`src/rtl/action_executor.sv`:
```
// Action executor: applies the matcher's flow-value action words to a header copy, one word per cycle.
// Optional hit/miss/drop counters are compiled in when EXECUTOR_STATS_EN is defined.
`ifndef BYTE_BUS
`define BYTE_BUS 8
`endif
`ifndef MAX_VAL_LEN
`define MAX_VAL_LEN 16
`endif
`ifndef HDR_MAX_LEN
`define HDR_MAX_LEN 64
`endif
`ifndef DATA_BUS
`define DATA_BUS 32
`endif
`ifndef NUM_HEADERS
`define NUM_HEADERS 4
`endif

module action_executor #(
  parameter int PROC_ID = 0,
  parameter int ACT_NUM = `MAX_VAL_LEN/4
) (
  input  logic                                   clk,
  input  logic                                   rst,
  input  logic                                   start_i,
  input  logic                                   is_match_i,
  input  logic [`MAX_VAL_LEN-1:0][`BYTE_BUS-1:0] flow_val_i,
  input  logic [`HDR_MAX_LEN-1:0][`BYTE_BUS-1:0] pkt_hdr_i,
  input  logic [`NUM_HEADERS-1:0][`DATA_BUS-1:0] parsed_hdrs_i,
  input  logic                                   mod_start_i,
  input  logic [7:0]                             mod_miss_port_i,
  input  logic                                   mod_miss_drop_i,
  output logic                                   ready_o,
  output logic                                   busy_o,
  output logic [`HDR_MAX_LEN-1:0][`BYTE_BUS-1:0] pkt_hdr_o,
  output logic [7:0]                             fwd_port_o,
  output logic                                   drop_o,
`ifdef EXECUTOR_STATS_EN
  output logic                                   err_o,
  output logic [31:0]                            stat_hit_o,
  output logic [31:0]                            stat_miss_o,
  output logic [31:0]                            stat_drop_o
`else
  output logic                                   err_o
`endif
);
  localparam int NW   = `MAX_VAL_LEN/4;
  localparam int WIW  = (NW > 1) ? $clog2(NW) : 1;
  localparam int HIDW = (`NUM_HEADERS > 1) ? $clog2(`NUM_HEADERS) : 1;
  localparam int HIW  = (`HDR_MAX_LEN > 1) ? $clog2(`HDR_MAX_LEN) : 1;
  localparam logic [WIW-1:0] K_LAST = WIW'(ACT_NUM - 1);
  localparam logic [`BYTE_BUS-1:0] OP_END = 'h00, OP_SET = 'h01, OP_ADD = 'h02,
                                   OP_DEC = 'h03, OP_FWD = 'h04, OP_DROP = 'h05;

  if (ACT_NUM < 1 || ACT_NUM > NW || PROC_ID < 0) begin : g_bad_cfg
    $error("action_executor: ACT_NUM must be in 1..MAX_VAL_LEN/4 and PROC_ID >= 0");
  end

  typedef enum logic [1:0] {IDLE, EXEC, MISS, DONE} state_t;
  state_t state, state_n;

  logic [NW-1:0][3:0][`BYTE_BUS-1:0]     words_q;
  logic [`NUM_HEADERS-1:0][`DATA_BUS-1:0] parsed_q;
  logic                                   match_q;
  logic [WIW-1:0]                         k;
  logic [7:0]                             miss_port;
  logic                                   miss_drop;

  logic [`BYTE_BUS-1:0] op, off, opd, nxt_op, tgt;
  logic [3:0]           hid;
  logic [31:0]          idx;
  logic [HIW-1:0]       tidx;
  logic                 tgt_ok, stop;

  // Decode of the current word; a following END ends execution without spending a cycle on it.
  always_comb begin
    op     = words_q[k][0];
    hid    = words_q[k][1][3:0];
    off    = words_q[k][2];
    opd    = words_q[k][3];
    nxt_op = (k == K_LAST) ? OP_END : words_q[k + 1'b1][0];
    idx    = 32'(parsed_q[hid[HIDW-1:0]]) + 32'(off);
    tgt_ok = ({28'b0, hid} < 32'(`NUM_HEADERS)) && (idx < 32'(`HDR_MAX_LEN));
    tidx   = idx[HIW-1:0];
    tgt    = pkt_hdr_o[tidx];
    stop   = (op == OP_END) || (op == OP_DROP) || (k == K_LAST) || (nxt_op == OP_END);
  end

  always_ff @(posedge clk or negedge rst) begin
    if (!rst) state <= IDLE;
    else      state <= state_n;
  end

  always_comb begin
    state_n = state;
    case (state)
      IDLE:    if (!mod_start_i && start_i) state_n = is_match_i ? EXEC : MISS;
      EXEC:    if (stop) state_n = DONE;
      MISS:    state_n = DONE;
      DONE:    state_n = IDLE;
      default: state_n = IDLE;
    endcase
  end

  assign busy_o  = (state == EXEC) || (state == MISS);
  assign ready_o = (state == DONE);

  always_ff @(posedge clk or negedge rst) begin
    if (!rst) begin
      pkt_hdr_o  <= '0;
      fwd_port_o <= '0;
      drop_o     <= 1'b0;
      err_o      <= 1'b0;
      words_q    <= '0;
      parsed_q   <= '0;
      match_q    <= 1'b0;
      k          <= '0;
      miss_port  <= '0;
      miss_drop  <= 1'b0;
    end else begin
      case (state)
        IDLE: begin
          if (mod_start_i) begin
            miss_port <= mod_miss_port_i;
            miss_drop <= mod_miss_drop_i;
          end else if (start_i) begin
            pkt_hdr_o  <= pkt_hdr_i;
            words_q    <= flow_val_i;
            parsed_q   <= parsed_hdrs_i;
            match_q    <= is_match_i;
            fwd_port_o <= '0;
            drop_o     <= 1'b0;
            err_o      <= 1'b0;
            k          <= '0;
          end
        end
        EXEC: begin
          k <= k + 1'b1;
          case (op)
            OP_END: ;
            OP_SET, OP_ADD, OP_DEC: begin
              if (!tgt_ok)            err_o <= 1'b1;
              else if (op == OP_SET)  pkt_hdr_o[tidx] <= opd;
              else if (op == OP_ADD)  pkt_hdr_o[tidx] <= tgt + opd;
              else if (tgt != '0)     pkt_hdr_o[tidx] <= tgt - 1'b1;
            end
            OP_FWD:  fwd_port_o <= opd;
            OP_DROP: drop_o     <= 1'b1;
            default: err_o      <= 1'b1;
          endcase
        end
        MISS: begin
          fwd_port_o <= miss_port;
          drop_o     <= miss_drop;
        end
        default: ;
      endcase
    end
  end

`ifdef EXECUTOR_STATS_EN
  always_ff @(posedge clk or negedge rst) begin
    if (!rst) begin
      stat_hit_o  <= '0;
      stat_miss_o <= '0;
      stat_drop_o <= '0;
    end else if (state == DONE) begin
      if (match_q) stat_hit_o  <= stat_hit_o + 1'b1;
      else         stat_miss_o <= stat_miss_o + 1'b1;
      if (drop_o)  stat_drop_o <= stat_drop_o + 1'b1;
    end
  end
`endif

endmodule

```
`config.mk`:
```
export PLATFORM = asap7
export DESIGN_NAME = action_executor
export DESIGN_NICKNAME = d
export VERILOG_FILES = /design/src/rtl/action_executor.sv
export SDC_FILE = /design/constraint.sdc
export NUM_CORES = 2
export LEC_CHECK = 0
export BUFFER_PORTS_ARGS = -buffer_cell BUFx2_ASAP7_75t_R
export CORE_AREA = 2.5 2.5 42 42.2
export CORNER = BC
export DETAILED_ROUTE_END_ITERATION = 8
export DIE_AREA = 0 0 44.5 44.7
export PLACE_DENSITY = 0.73
export SLEW_MARGIN = 20
export SYNTH_ARGS = -nofsm -noshare
export SYNTH_HDL_FRONTEND = slang
export SYNTH_SLANG_ARGS = --single-unit
```
`constraint.sdc`:
```
# times in ps, capacitances in fF
create_clock -name clk -period 1136 [get_ports clk]
set_input_delay 113.6 -clock clk [delete_from_list [all_inputs] [get_ports clk]]
set_output_delay 113.6 -clock clk [all_outputs]
set_load 5 [all_outputs]
```
==> results.json <==
{
  "synth_flop_cell": "DFFASRHQNx1",
  "dieArea_sq_um": 1989,
  "syn_avg_cell_area_sq_um": 0.1327,
  "cts_buffer_depth": 3,
  "rrSetupSlack_ps": 91,
  "drt_iter0_markers": 2434,
  "r2r_start": "k[0]",
  "final_common_cell": "BUFx2",
  "max_stage_delay_ps": 84,
  "crit_arrival_ps": 1111,
  "fin_nets": 8123,
  "post-route-util_pct": 56.61,
  "die_h_um": 44.70,
  "num_rows": 146,
  "area_growth_syn_to_layout_pct": 17.99,
  "clock_skew_ps": 13.64,
  "grt_usage_pct": 20.88,
  "crit_path_end_kind": "flip-flop",
  "overflow": 0,
  "outcome": "finished, final reports clean",
  "maxSlewHeadroom_pct": 10.66,
  "synth_seq_area_share_pct": 39.40,
  "hp-class": "in -> async",
  "io_pins": 1306,
  "numClockSinks": 775,
  "routed_wl_um": 36760,
  "via_per_inst": 9.443,
  "fmax_mhz": 957.3,
  "numCtsBuffers": 44,
  "h-tree-depth": 2,
  "crit_start": "k[0]",
  "drive_gt1_share_pct": 32.89,
  "syn_area_sq_um": 745.6,
  "synth-seq-cells": 775,
  "seqCellArea_sq_um": 293.8,
  "coreArea_sq_um": 1554,
  "rsz0062_at_grt": "no",
  "crit_fanout": 91,
  "worstSetupPathType": "reg -> reg",
  "start_kind": "flip-flop",
  "syn_inst": 5617,
  "maxCapViolCount": 0,
  "clkTransAtPathRegs_ps": 14,
  "vias": 73100,
  "grt_pass1_vias": 59210,
  "ys_warn_count": 1,
  "r2r-end": "pkt_hdr_o[140]",
  "async_flop_share_pct": 100.0,
  "ctsResizeCount": 0,
  "gp_congestion": 0.6597,
  "start_util_pct": 47.98,
  "crit_buf_inv": 4,
  "post-dp-hpwl_um": 27930,
  "die_x_um": 44.50,
  "drv_slew": 0,
  "grt_pass1_wl_um": 47560,
  "critPathTopFamily": "compound AO/OA/AOI/OAI gates",
  "synth.top_cells.by_area": "DFFASRHQNx1 39%, AO21x1 10%, AO22x1 5.3%",
  "hold_buffers": 0,
  "final_cell_mix": "1292 x BUFx2, 880 x AO21x1, 775 x DFFASRHQNx1, 775 x TIEHIx1, 630 x INVx1",
  "place_area_sq_um": 856.8,
  "yosys.area.top_type": "DFFASRHQNx1",
  "hold_viol_final": 0,
  "synth_cell_types": 46,
  "crit_required_ps": 1203,
  "setup_viol": 0,
  "fin_area_sq_um": 879.7,
  "num_antenna_cells": 0,
  "grt_max_degree": 169,
  "wl_per_cell_um": 4.749,
  "fill_cells": 8505,
  "synth_top_area_share_pct": 39.40,
  "cts_root_buffer": "BUFx8",
  "path_cells": "BUFx6f > AND2x2 > AO211x2 > AND2x2 > AND4x1 > AOI211x1 > AOI211x1 > NOR2x1 > BUFx3 > AO22x1 > OR3x1 > OAI21x1 > AOI221x1 > AND5x1 > AND3x1 > AO21x1 > AOI221x1 > BUFx6f > BUFx16f > OAI21x1 > AO32x1 > NOR2x1",
  "drc": 0,
  "min_period_over_period_pct": 91.96,
  "crit_slowest_cell": "AND4x1",
  "ant_nets": 0,
  "worst-r2r-cell-count": 22,
  "cts_tree": "built",
  "multi_input_area_sq_um": 388.0,
  "min_period_ps": 1045,
  "first_pass_iters": 6,
  "io_buffer_count": 1289,
  "worstMarginPinSlew_ps": 285.9,
  "clock_latency_ps": 87,
  "post-cts-setup-buffers": 0,
  "fin_setup_tns_ps": 0
}
[cell usage after synthesis, types with 2 or more instances]
| library cell | count |
|---|---|
| NOR2x1 | 276 |
| OR2x2 | 54 |
| BUFx4f | 2 |
| MAJx2 | 2 |
| OAI22x1 | 16 |
| OAI21x1 | 64 |
| XNOR2x2 | 21 |
| OR5x1 | 24 |
| AO31x2 | 2 |
| BUFx6f | 9 |
| NOR3x1 | 5 |
| AOI211x1 | 34 |
| BUFx2 | 437 |
| OA31x2 | 44 |
| AO22x1 | 301 |
| AO221x1 | 33 |
| OA33x2 | 7 |
| OR3x1 | 81 |
| AO211x2 | 19 |
| AOI22x1 | 28 |
| AO21x1 | 882 |
| AO222x2 | 15 |
| BUFx3 | 32 |
| INVx1 | 630 |
| AND4x1 | 48 |
| OR4x1 | 55 |
| OA221x2 | 2 |
| DFFASRHQNx1 | 775 |
| NAND2x1 | 280 |
| AOI221x1 | 19 |
| AND3x1 | 264 |
| AND2x2 | 374 |
| AND5x1 | 15 |
| OA21x2 | 151 |
| OA22x2 | 18 |
| AOI21x1 | 52 |
| OA211x2 | 233 |
| AO32x1 | 290 |
| NAND3x1 | 8 |
| NAND2x2 | 9 |
[worst max path at each step]
stage,depth (start not counted),slack (ps),endpoint
floorplan,28,509,pkt_hdr_o[222]
global placement,21,143,pkt_hdr_o[134]
detailed placement,21,140,pkt_hdr_o[134]
CTS,21,131,pkt_hdr_o[134]
global route,22,98,pkt_hdr_o[140]
finish,22,91,pkt_hdr_o[140]
[area by class of cell]
type	instances	area share, %
Sequential cell	775	33.39
Multi-Input combinational cell	3728	44.10
Clock inverter	19	0.2768
Tie cell	775	3.853
Tap cell	366	1.213
Inverter	632	3.147
Timing Repair Buffer	1384	12.11
Clock buffer	62	1.906
[state kept, by name, summed over array words and instances, names as in the netlist]
name        cells
drop_o          1
err_o           1
fwd_port_o      8
k               2
miss_drop       1
miss_port       8
parsed_q      128
pkt_hdr_o     512
state           2
words_q       112
[routing by layer]
metal  global-route usage [%]  wire [um]
M2                      39.56       9568
M3                      37.54      15450
M4                      16.06       8308
M5                      10.79       3327
M6                     0.1744         93
M7                    0.06383         12
[cell families (layout without fill, tap and decap cells)]
family                   Yosys count  in the layout  synth area share, %
flip-flops                       775            775                39.40
AND/OR/NAND/NOR                 1493           1493                18.07
XOR/XNOR                          22             22               0.4732
AO/OA/AOI/OAI                   2210           2210                33.38
other                              1            775             0.005866
adder cells (fa/ha/maj)            3              3              0.06257
buffers and inverters           1113           2097                8.604
[per-stage QoR]
stage | hold WS [ps] | worst slack [ps] | std cells
floorplan | 37.21 | 509.3 | 6391
detailed placement | 38.69 | 140.2 | 7648
finish | 27.21 | 91.39 | 7741
global placement | 38.21 | 142.8 | 7648
global route | 24.02 | 98.07 | 7741
CTS | 18.82 | 130.7 | 7729
Power is left out: the tool's default activity adds up to more than one toggle a clock period on the data nets, which glitch-free logic cannot reach.
